==> config.mk <==
export PLATFORM = ihp-sg13g2
export DESIGN_NAME = uart_tx_arbiter
export DESIGN_NICKNAME = d
export VERILOG_FILES = /design/src/rtl/uart_tx_arbiter.sv
export SDC_FILE = /design/constraint.sdc
export NUM_CORES = 1
export LEC_CHECK = 0
export BUFFER_PORTS_ARGS = -buffer_cell sg13g2_buf_2
export CORE_AREA = 25 25 88 91
export CTS_CLUSTER_SIZE = 5
export DETAILED_ROUTE_END_ITERATION = 10
export DIE_AREA = 0 0 113 116
export PLACE_DENSITY = 0.69
export SLEW_MARGIN = 25
export SYNTH_ARGS = -nofsm -noshare
export SYNTH_HDL_FRONTEND = slang
export SYNTH_SLANG_ARGS = --single-unit
==> constraint.sdc <==
create_clock -name clk_50m -period 2.05 [get_ports clk_50m]
set_clock_uncertainty 0.05 [all_clocks]
set_input_delay 0.5125 -clock clk_50m [delete_from_list [all_inputs] [get_ports clk_50m]]
set_output_delay 0.5125 -clock clk_50m [all_outputs]
set_load 0.02 [all_outputs]
==> src/rtl/uart_tx_arbiter.sv <==
// Two-requester round-robin arbiter that feeds single bytes into a UART
// transmitter and watches tx_busy to pace the next grant.
module uart_tx_arbiter #(
  parameter int START_TIMEOUT = 15
) (
  input  logic       clk_50m,
  input  logic       rst,
  input  logic       a_valid,
  input  logic [7:0] a_data,
  output logic       a_ready,
  input  logic       b_valid,
  input  logic [7:0] b_data,
  output logic       b_ready,
  output logic [7:0] din,
  output logic       wr_en,
  input  logic       tx_busy,
  output logic       grant_b,
  output logic       timeout_err
);

  localparam int CW_MIN = $clog2(START_TIMEOUT + 1);
  localparam int CW     = (CW_MIN < 4) ? 4 : CW_MIN;
  localparam logic [CW-1:0] CNT_LAST = CW'(START_TIMEOUT - 1);

  typedef enum logic [1:0] {
    IDLE,
    ISSUE,
    WAIT_START,
    WAIT_DONE
  } state_e;

  state_e        state_q;
  logic [7:0]    hold_q;
  logic [7:0]    hold_d;
  logic          grant_b_q;
  logic          wr_en_q;
  logic          timeout_err_q;
  logic [CW-1:0] cnt_q;

  logic accept;
  logic pick_b;

  // B wins when it is alone, or on a tie when A was served last.
  always_comb begin
    accept = (state_q == IDLE) && !rst && !tx_busy && (a_valid || b_valid);
    pick_b = b_valid && (!a_valid || !grant_b_q);
    hold_d = pick_b ? b_data : a_data;
  end

  assign a_ready     = accept && !pick_b;
  assign b_ready     = accept && pick_b;
  assign din         = hold_q;
  assign wr_en       = wr_en_q;
  assign grant_b     = grant_b_q;
  assign timeout_err = timeout_err_q;

  always_ff @(posedge clk_50m) begin
    if (rst) begin
      state_q       <= IDLE;
      hold_q        <= 8'h00;
      grant_b_q     <= 1'b1;
      wr_en_q       <= 1'b0;
      timeout_err_q <= 1'b0;
      cnt_q         <= '0;
    end else begin
      wr_en_q       <= 1'b0;
      timeout_err_q <= 1'b0;
      case (state_q)
        IDLE: begin
          if (accept) begin
            hold_q    <= hold_d;
            grant_b_q <= pick_b;
            wr_en_q   <= 1'b1;
            state_q   <= ISSUE;
          end
        end
        ISSUE: begin
          cnt_q   <= '0;
          state_q <= WAIT_START;
        end
        // The exit on CNT_LAST keeps the counter from ever wrapping.
        WAIT_START: begin
          if (tx_busy) begin
            state_q <= WAIT_DONE;
          end else if (cnt_q == CNT_LAST) begin
            timeout_err_q <= 1'b1;
            state_q       <= IDLE;
          end else begin
            cnt_q <= cnt_q + 1'b1;
          end
        end
        WAIT_DONE: begin
          if (!tx_busy) begin
            state_q <= IDLE;
          end
        end
        default: state_q <= IDLE;
      endcase
    end
  end

endmodule

After elaboration in Yosys (flattened, before gate mapping)
Index checks and enable logic that the tools add are counted.
- bits in registers: 17
- bitwise gates (word level): 2
- mux-type cells: 11
- eq/ne operators: 9
- add/sub/neg operators: 1
- reductions and logical operators: 20
- operators with widths (kind ; number):
    $mux W2 ; 4
    $mux W4 ; 2
    $mux W8 ; 1
    $ne A2 B2 Y1 const B ; 4
    $pmux W2 S4 ; 1
    $pmux W4 S2 ; 1
    $logic_and A1 B1 Y1 ; 6
    $reduce_and A3 Y1 ; 2
    $logic_not A1 Y1 ; 5
    $add A4 B1 Y4 const B ; 1
    $eq A2 B2 Y1 const B ; 2
    $eq A4 B4 Y1 const B ; 1
    $ne A3 B3 Y1 const B ; 1
    $reduce_or A3 Y1 ; 1
    $eq A2 B1 Y1 const B ; 1
    $logic_not A2 Y1 ; 1
    $logic_or A1 B1 Y1 ; 2
    $mux W1 ; 2
    $not A1 Y1 ; 2
    $reduce_and A2 Y1 ; 1
    $reduce_bool A2 Y1 ; 1
    $reduce_or A2 Y1 ; 1

Logic depth before layout (Yosys ltp)
Gate-level depths: netlist of the first run.
- word-level depth: 6
- gate-level depth with buffers: 7
- mapped depth without buffers: 4

Worst setup path before layout of the first run
Ideal clock, no wire load.
- path type: input to output
- from: in tx_busy
- to: out a_ready
- required time: 1487 ps
- stages on the path: 5
- arrival time: 1115 ps
- buffers on the path: 2
- setup slack: 373 ps
- path through: or2_1 > or4_1 > buf_4 > buf_8 > nor2b_1
- cells in the longest elaborated chain, start to end: 4
- RTL lines (element ; RTL line ; source):
    start: declaration ; 16 ; input logic tx_busy,
    $logic_not A1 Y1 ; n/a ;
    $logic_and A1 B1 Y1 (2 in series) ; 45 ; accept = (state_q == IDLE) && !rst && !tx_busy && (a_valid || b_valid);
    $logic_and A1 B1 Y1 ; 50 ; assign a_ready = accept && !pick_b;
    end: declaration ; 10 ; output logic a_ready,
Every way passes these cells.

Final worst setup path of the first run
- from: in tx_busy
- to: out b_ready
- cells in the longest elaborated chain, start to end: 4
- RTL lines (element ; RTL line ; source):
    $logic_not A1 Y1 ; n/a ;
    $logic_and A1 B1 Y1 (2 in series) ; 45 ;
    $logic_and A1 B1 Y1 ; 51 ; assign b_ready = accept && pick_b;
    end: declaration ; 13 ; output logic b_ready,
Every way passes these cells.

==> flow_summary.json, run 1 <==
{
  "status": "completed",
  "route.detailed.wl_per_inst_um": 23.05,
  "area_delta_synth_final_pct": 27.81,
  "clk_pin_slew_ns": 0.06,
  "die_w_um": 113,
  "path_class": "input pin to output pin",
  "clock_latency_ns": 0.19,
  "hold_ws_ns": 0.2640,
  "finalHoldViolCount": 0,
  "final_cell_mix": "buf_2 (38), dfrbpq_1 (17), tiehi (17)",
  "grt_pass1_vias": 876,
  "drv_slew": 0,
  "tns_ns": 0,
  "holdBufCountCts": 0,
  "synth_cells": 96,
  "cp.required_ns": 1.49,
  "power.leakage_nw": 129.8,
  "grt_max_degree": 9,
  "die_area_mm2": 0.01311,
  "grt_pass1_wl_um": 5580,
  "cts.repair.resized": 0,
  "ir_drop_v": 0.004318,
  "clockBufferDepth": 2,
  "layout-drive-gt1-share": 0.2645,
  "drt_iter0_markers": 29,
  "register_area_um2": 832.8,
  "max_cap_violations": 0,
  "fanout_violations": 0,
  "arrival_ns": 1.25,
  "fin_crit_ns": 1.816,
  "cts-buffers-inserted": 5,
  "initial_core_util": 0.3986,
  "yosysWarnings": 1,
  "post_synth.cell_area_avg_um2": 16.65,
  "cts-root-buf": "buf_2",
  "critPathMaxFanout": 8,
  "hp-class": "flop to flop",
  "via_count": 827,
  "cts_tree": "built",
  "post-cts-setup-buffers": 0,
  "worst_pin_slew_ns": 0.1918,
  "fp.coreArea_mm2": 0.004010,
  "rows": 17,
  "multi_input_area_um2": 609.6,
  "clock.fmax_ghz": 0.5507,
  "tapCellCount": 0,
  "fin_crit_sh": 0.8859,
  "cp_cell_sequence": "buf_2, or2_1, or4_1, nor2_2, buf_2",
  "path_delay_family": "simple AND/OR/NAND/NOR gates",
  "rsz0062_at_grt": "false",
  "finalSetupViolCount": 0,
  "setup_ws_ns": 0.2340,
  "crit_buf_inv": 2,
  "ant_nets": 0,
  "drt-pass1-iter-count": 4,
  "grt_usage": 0.04016,
  "cp-start-kind": "input pin",
  "cts_sinks": 17,
  "ios": 34,
  "avgViaCountPerCell": 5.335,
  "overflow": 0,
  "antenna_found_initial": 0,
  "htree_num_levels": 2,
  "netlist_area_mm2": 0.001598,
  "ys_seq_area_frac": 0.5210,
  "yosys_register_bits": 17,
  "ys_types": 23,
  "slowest_delay_ns": 0.31,
  "hpwl_um": 2921,
  "nNetsFinal": 175,
  "die_h_um": 116,
  "remaining_drc_errors": 0,
  "gp_congestion": 0.5149,
  "crit_slowest_cell": "or4_1",
  "io_buffers": 33,
  "layout_commonest_cell": "buf_2",
  "cp-end-kind": "output pin",
  "post-place-ws_ns": 0.2370,
  "finalWirelength_um": 3572,
  "cpMostUsedCell": "buf_2",
  "fillers": 247,
  "relSlewSlack": 0.9235,
  "diodes": 0,
  "p_per_area_mw_per_mm2": 337.1
}
cell families after synthesis:
kind of cell,after synthesis,synth area share
AOI/OAI and AO/OA,23,0.1634
xor gates and xnor gates,2,0.01816
buffers and inverters,17,0.09308
DFF,17,0.5210
other,1,0.004541
and+or+nand+nor,36,0.1998
registers in the layout, summed over array words and instances (netlist names):
name	count
cnt_q	4
din	8
grant_b	1
state_q	2
timeout_err	1
wr_en	1
final cells by class:
type	count	area share
multi-input combinational	61	0.2984
timing repair buffer	40	0.1714
clock inverter	3	0.007993
inverter	12	0.03197
tie	17	0.06039
clock buffer	5	0.02220
sequential	17	0.4076
worst reg2reg max path, stage by stage, from the launching register on:
cell,delay [ns]
dfrbpq_1,0.22
or2_1,0.15
or4_1,0.31
buf_1,0.18
a221oi_1,0.19
per-layer routing:
layer / vias to the layer above / global-route usage / wire (um)
Metal4: 0 / 0 / 52
Metal3: 20 / 0.06215 / 1513
Metal2: 359 / 0.1023 / 2006
Metal1: 448 / - / -
Metal5: - / 0 / 0
where the power goes:
group | internal [mW] | switching [mW]
registers | 0.469 | 0.00865
logic | 0.0345 | 0.0496
clock network | 0.0528 | 0.0738
total | 0.556 | 0.132
worst paths after layout:
path / startpoint / to / slack, ns / cells after the start
worst max-delay path: tx_busy / b_ready / 0.23 / 5
worst min-delay path: din[7] / din[7] / 0.26 / 2
worst max register to register: state_q[0] / din[1] / 0.81 / 4
worst min register to register: din[7] / din[7] / 0.26 / 2
synth_stat cells:
master / instances / area [um^2]
dfrbpq_1: 17 / 832.8
a21oi_1: 12 / 108.9
inv_1: 12 / 65.32
nand3_1: 11 / 99.79
nor2_1: 10 / 72.58
a221oi_1: 9 / 130.6
nand2_1: 3 / 21.77
a22oi_1: 2 / 21.70
buf_4: 2 / 29.03
buf_8: 2 / 47.17
nand4_1: 2 / 21.77
or2_1: 2 / 18.14
xor2_1: 2 / 29.03
and2_1: 1 / 9.072
buf_1: 1 / 7.258
nand2_2: 1 / 10.89
nand2b_1: 1 / 9.072
nor2_2: 1 / 10.89
nor2b_1: 1 / 9.072
nor4_1: 1 / 10.89
or2_2: 1 / 10.89
or4_1: 1 / 14.52
tiehi: 1 / 7.258
metrics by stage:
stage | cell area, um^2 | cells | total power, mW | util
after floorplan | 1715 | 112 | 0.5363 | -
after global placement | 1981 | 147 | 0.5671 | 0.4941
after detailed placement | 1981 | 147 | 0.5691 | 0.4941
after CTS | 2043 | 155 | 0.6966 | 0.5095
after global routing | 2043 | 155 | 0.7219 | 0.5095
final | 2043 | 155 | 0.6886 | 0.5095
Note: power is estimated with default switching activity, not from simulation.
==> inputs of run 2 (changes only) <==
--- a/config.mk
+++ b/config.mk
@@ -5,12 +5,13 @@
 export SDC_FILE = /design/constraint.sdc
 export NUM_CORES = 1
 export LEC_CHECK = 0
+export ABC_AREA = 1
 export BUFFER_PORTS_ARGS = -buffer_cell sg13g2_buf_2
 export CORE_AREA = 25 25 88 91
 export CTS_CLUSTER_SIZE = 5
 export DETAILED_ROUTE_END_ITERATION = 10
 export DIE_AREA = 0 0 113 116
-export PLACE_DENSITY = 0.69
+export PLACE_DENSITY = 0.73
 export SLEW_MARGIN = 25
 export SYNTH_ARGS = -nofsm -noshare
 export SYNTH_HDL_FRONTEND = slang
==> run 2 against run 1 <==
- worst hold slack got worse by 0.0029 ns
- critical endpoint unchanged
- global-route usage rose by 0.063 points
- sequential share of layout area fell by 3.0 points
- final area rose by 8.1%
- clock power barely moved
- critical path depth did not move
- highest routed layer unchanged
- largest power group unchanged
==> flow_summary.json, run 2 <==
{
  "status": "completed",
  "htree_num_levels": 2,
  "initial_core_util": 0.4344,
  "hp-class": "flop to flop",
  "yosysMostFrequentCell": "nand2_1",
  "netlist_area_mm2": 0.001742,
  "rows": 17,
  "fin_cells": 188,
  "io_buffers": 33,
  "ys_types": 21,
  "yosysWarnings": 1,
  "die_area_mm2": 0.01311,
  "drt-pass1-iter-count": 4,
  "arrival_ns": 1.16,
  "post-place-ws_ns": 0.3175,
  "fanout_violations": 0,
  "synth_top_area_cell": "dfrbpq_1",
  "drv_slew": 0,
  "fillers": 236,
  "area_delta_synth_final_pct": 26.77,
  "max_cap_violations": 0,
  "nNetsFinal": 208,
  "avgViaCountPerCell": 4.670,
  "tapCellCount": 0,
  "register_area_um2": 832.8,
  "ant_nets": 0,
  "grt_max_degree": 9,
  "rsz0062_at_grt": "false",
  "clk_pin_slew_ns": 0.05,
  "grt_pass1_vias": 907,
  "hold_ws_ns": 0.2611,
  "final_cell_area_mm2": 0.002208,
  "remaining_drc_errors": 0,
  "clock_latency_ns": 0.18,
  "fin_crit_ns": 1.719,
  "cp-start-kind": "input pin",
  "cts.repair.resized": 0,
  "synth_top_cell_area_share": 0.4781,
  "grt_pass1_wl_um": 5659,
  "setup_ws_ns": 0.3306,
  "cts_tree": "built",
  "route.detailed.wl_per_inst_um": 18.86,
  "ys_seq_area_frac": 0.4781,
  "ios": 34,
  "relSlewSlack": 0.9000,
  "critPathMaxFanout": 7,
  "largest_reg_flops": 8,
  "dpl_cell_area_mm2": 0.002146,
  "yosys_register_bits": 17,
  "synthTopCellsByCount": "nand2_1 (35), a21oi_1 (21), inv_1 (18)",
  "ys.flop_type": "dfrbpq_1",
  "drt_iter0_markers": 60,
  "cts-buffers-inserted": 5,
  "multi_input_area_um2": 727.6,
  "fp.coreArea_mm2": 0.004010,
  "final_core_util": 0.5507,
  "diodes": 0,
  "gp_congestion": 0.5197,
  "hpwl_um": 3015,
  "clockBufferDepth": 2,
  "post-cts-setup-buffers": 0,
  "clock.fmax_ghz": 0.5816,
  "antenna_found_initial": 0,
  "finalHoldViolCount": 0,
  "holdBufCountCts": 0,
  "worst_pin_slew_ns": 0.2507,
  "ir_drop_v": 0.003028,
  "dp.cells": 180,
  "layout_commonest_cell": "buf_2",
  "fin_crit_sh": 0.8387,
  "overflow": 0,
  "via_count": 878,
  "synth_cells": 129,
  "die_w_um": 113,
  "final_cell_mix": "buf_2 (38), nand2_1 (35), inv_1 (21), a21oi_1 (21)",
  "p_per_area_mw_per_mm2": 342.1,
  "post_synth.cell_area_avg_um2": 13.50,
  "cp-end-kind": "output pin",
  "cts-root-buf": "buf_2",
  "cts_sinks": 17,
  "finalWirelength_um": 3545,
  "die_h_um": 116,
  "finalSetupViolCount": 0,
  "p_total_mw": 0.7555,
  "path_class": "input pin to output pin",
  "tns_ns": 0,
  "power.leakage_nw": 119.9,
  "grt_usage": 0.04078,
  "cp.required_ns": 1.49,
  "synthTopCellsByArea": "dfrbpq_1 (48%), nand2_1 (15%), a21oi_1 (11%), inv_1 (5.6%), o21ai_1 (4.2%)",
  "layout-drive-gt1-share": 0.2447
}
[run 2: changes by cell type in the layout (fill, tap and decap cells not counted), sizes merged, moves of 3 or more]
cell / change
nor2: -4
a221oi: -9
or2: -3
o21ai: +8
nand2: +33
nand3: -7
a21oi: +11
inv: +9
[run 2: worst max-delay path, stage by stage]
cell and delay (ns):
buf_2 0.08, nor2_2 0.07, nand3_1 0.24, nor2b_1 0.13, buf_2 0.13
[run 2: final cells by class]
| class | count | share of cell area |
|---|---|---|
| Inverter | 21 | 0.05423 |
| Tie cell | 17 | 0.05588 |
| Clock inverter | 3 | 0.007395 |
| Sequential cell | 17 | 0.3772 |
| Multi-Input combinational cell | 86 | 0.3295 |
| Clock buffer | 5 | 0.02054 |
| Timing Repair Buffer | 39 | 0.1553 |
[run 2: final timing paths]
path | from | end | slack, ns | cells after the start
worst min register to register | din[5] | din[5] | 0.26 | 2
worst max register to register | state_q[1] | din[3] | 0.74 | 7
worst max-delay path | tx_busy | b_ready | 0.33 | 5
worst min-delay path | din[5] | din[5] | 0.26 | 2
[run 2: report_power, final]
group	switching [mW]	internal, mW
sequential	0.0148	0.482
combinational	0.0813	0.0522
clock	0.0727	0.0527
total	0.169	0.587
[run 2: logic make-up (layout without fill, tap and decap cells)]
family          after synthesis  after routing  share of synthesized area
buf+inv                      25             68                     0.1000
simple gates                 54             54                     0.2427
other cells                   1             17                   0.004167
compound gates               32             32                     0.1750
flops                        17             17                     0.4781
[run 2: per-layer routing]
| layer | part of all wire | routed length (um) | vias to the layer above | global-route usage |
|---|---|---|---|---|
| Metal2 | 0.56 | 2000 | 358 | 0.09669 |
| Metal4 | 0.0020 | 7 | 0 | 0 |
| Metal1 | - | - | 518 | - |
| Metal3 | 0.43 | 1537 | 2 | 0.06887 |
| Metal5 | 0 | 0 | - | 0 |
==> inputs of run 3 (changes only) <==
--- a/config.mk
+++ b/config.mk
@@ -5,13 +5,13 @@
 export SDC_FILE = /design/constraint.sdc
 export NUM_CORES = 1
 export LEC_CHECK = 0
-export ABC_AREA = 1
+export ABC_AREA = 0
 export BUFFER_PORTS_ARGS = -buffer_cell sg13g2_buf_2
 export CORE_AREA = 25 25 88 91
 export CTS_CLUSTER_SIZE = 5
 export DETAILED_ROUTE_END_ITERATION = 10
 export DIE_AREA = 0 0 113 116
-export PLACE_DENSITY = 0.73
+export PLACE_DENSITY = 0.69
 export SLEW_MARGIN = 25
 export SYNTH_ARGS = -nofsm -noshare
 export SYNTH_HDL_FRONTEND = slang
==> constraint.sdc (replaced) <==
create_clock -name clk_50m -period 1.7 [get_ports clk_50m]
set_clock_uncertainty 0.05 [all_clocks]
set_input_delay 0.425 -clock clk_50m [delete_from_list [all_inputs] [get_ports clk_50m]]
set_output_delay 0.425 -clock clk_50m [all_outputs]
set_load 0.02 [all_outputs]
==> run 3 against run 2 <==
- routed wire length rose by 1.1%
- sequential share of layout area grew 2.9 points
- combinational power is 24% lower
- critical endpoint unchanged
==> flow_summary.json, run 3 (synthesized netlist as in run 1, its figures left out) <==
{
  "fillers": 256,
  "fin_crit_sh": 0.9268,
  "route.detailed.wl_per_inst_um": 22.97,
  "tns_ns": 0,
  "overflow": 0,
  "grt_pass1_vias": 873,
  "wl_metal4_um": 26,
  "clk_pin_slew_ns": 0.05,
  "gp_congestion": 0.5222,
  "drv_slew": 0,
  "intPower_mw": 0.6716,
  "relSlewSlack": 0.9237,
  "p_total_mw": 0.8306,
  "rsz0062_at_grt": "false",
  "area_delta_synth_final_pct": 28.26,
  "fanout_violations": 0,
  "crit_end": "b_ready",
  "critPathMaxFanout": 6,
  "post-cts-setup-buffers": 0,
  "max_cap_violations": 0,
  "cp-start-kind": "input pin",
  "ir_drop_v": 0.001767,
  "clockBufferDepth": 2,
  "fp.coreArea_mm2": 0.004010,
  "reg2regPathDepth": 5,
  "die_h_um": 116,
  "die_area_mm2": 0.01311,
  "finalSetupViolCount": 0,
  "via_count": 794,
  "hp-class": "flop to flop",
  "cp.required_ns": 1.22,
  "dp.cells": 148,
  "largest_reg_flops": 8,
  "diodes": 0,
  "regToRegSetupSlack_ns": 0.44,
  "grt_pass1_wl_um": 5594,
  "nNetsFinal": 176,
  "clock_latency_ns": 0.19,
  "initial_core_util": 0.3986,
  "fin_cells": 156,
  "arrival_ns": 1.10,
  "antenna_found_initial": 0,
  "die_w_um": 113,
  "setup_ws_ns": 0.1244,
  "wl_metal3_um": 1458,
  "final_core_util": 0.5113,
  "status": "completed",
  "ant_nets": 0,
  "avgViaCountPerCell": 5.090,
  "finalWirelength_um": 3583,
  "ios": 34,
  "cts_tree": "built",
  "cts.repair.resized": 0,
  "worst_pin_slew_ns": 0.1914,
  "rows": 17,
  "hpwl_um": 3016,
  "grt_usage": 0.03977,
  "clock.fmax_ghz": 0.6347,
  "comb_power_share": 0.123,
  "swShare": 0.1913,
  "cts_sinks": 17,
  "cts-buffers-inserted": 5,
  "grt_max_degree": 9,
  "p_per_area_mw_per_mm2": 405.1,
  "finalHoldViolCount": 0,
  "fin_crit_ns": 1.576,
  "htree_num_levels": 2,
  "power.switching_mw": 0.1589,
  "tapCellCount": 0,
  "drt-pass1-iter-count": 4,
  "drt_iter0_markers": 41,
  "reg2reg_to": "din[5]",
  "path_class": "input pin to output pin",
  "post-place-ws_ns": 0.1131,
  "crit_path_start": "tx_busy",
  "power.leakage_nw": 126.3,
  "holdBufCountCts": 0,
  "cts-root-buf": "buf_2",
  "layout_commonest_cell": "buf_2",
  "final_cell_mix": "buf_2 (38), dfrbpq_1 (17), tiehi (17)",
  "io_buffers": 33,
  "r2r-start": "state_q[0]",
  "power_frac_clock": 0.184,
  "pwr-share-seq": 0.694,
  "cp-end-kind": "output pin",
  "wl_metal2_um": 2099,
  "layout-drive-gt1-share": 0.2628,
  "remaining_drc_errors": 0
}
## run 3: cell types whose count changed in the layout (fill, tap and decap cells not counted), sizes merged, moves of 3 or more
| cell | before | now |
|---|---|---|
| nand3 | 4 | 11 |
| a21oi | 23 | 12 |
| or2 | 0 | 3 |
| o21ai | 8 | 0 |
| nand2 | 37 | 4 |
| nor2 | 7 | 11 |
| inv | 24 | 15 |
| a221oi | 0 | 9 |
## run 3: power groups by stage
stage | Combinational [mW] | Sequential (mW) | Clock [mW]
final | 0.102 | 0.576 | 0.152
after global routing | 0.114 | 0.576 | 0.181
after CTS | 0.103 | 0.576 | 0.161
after detailed placement | 0.102 | 0.585 | 0
after global placement | 0.100 | 0.584 | 0
after floorplan | 0.0543 | 0.592 | 0
## run 3: layer usage
metal	global-route usage	up-vias	share of wire
Metal1	-	449	-
Metal5	0	-	0
Metal4	0	0	0.0073
Metal2	0.1013	333	0.59
Metal3	0.06159	12	0.41
## run 3: critical path: stages
cell and delay (ns):
buf_2 0.08, or2_1 0.14, or4_1 0.26, nor2_2 0.09, buf_2 0.11
## run 3: how the worst min path moves through the flow
| stage | start | to | slack, ns | cells after the start |
|---|---|---|---|---|
| floorplan | cnt_q[3] | timeout_err | 0.26 | 2 |
| global placement | din[4] | din[4] | 0.24 | 2 |
| detailed placement | din[6] | din[6] | 0.25 | 2 |
| CTS | din[6] | din[6] | 0.27 | 2 |
| global route | din[2] | din[2] | 0.28 | 2 |
| finish | din[6] | din[6] | 0.26 | 2 |
## run 3: area by class of cell
class                   count  area [um^2]  share of cell area
clock buffers               5        45.36             0.02212
flip-flops and latches     17        832.8              0.4062
repair buffers             41        357.4              0.1743
inverters                  12        65.32             0.03186
tie cells                  17        123.4             0.06018
multi-input cells          61        609.6              0.2973
clock inverters             3        16.33            0.007965
## run 3: through the flow
stage | area (um^2) | hold WS, ns
after CTS | 2050 | 0.2658
final | 2050 | 0.2612
after detailed placement | 1989 | 0.2513
after floorplan | 1715 | 0.2550
after global routing | 2050 | 0.2821
after global placement | 1989 | 0.2416
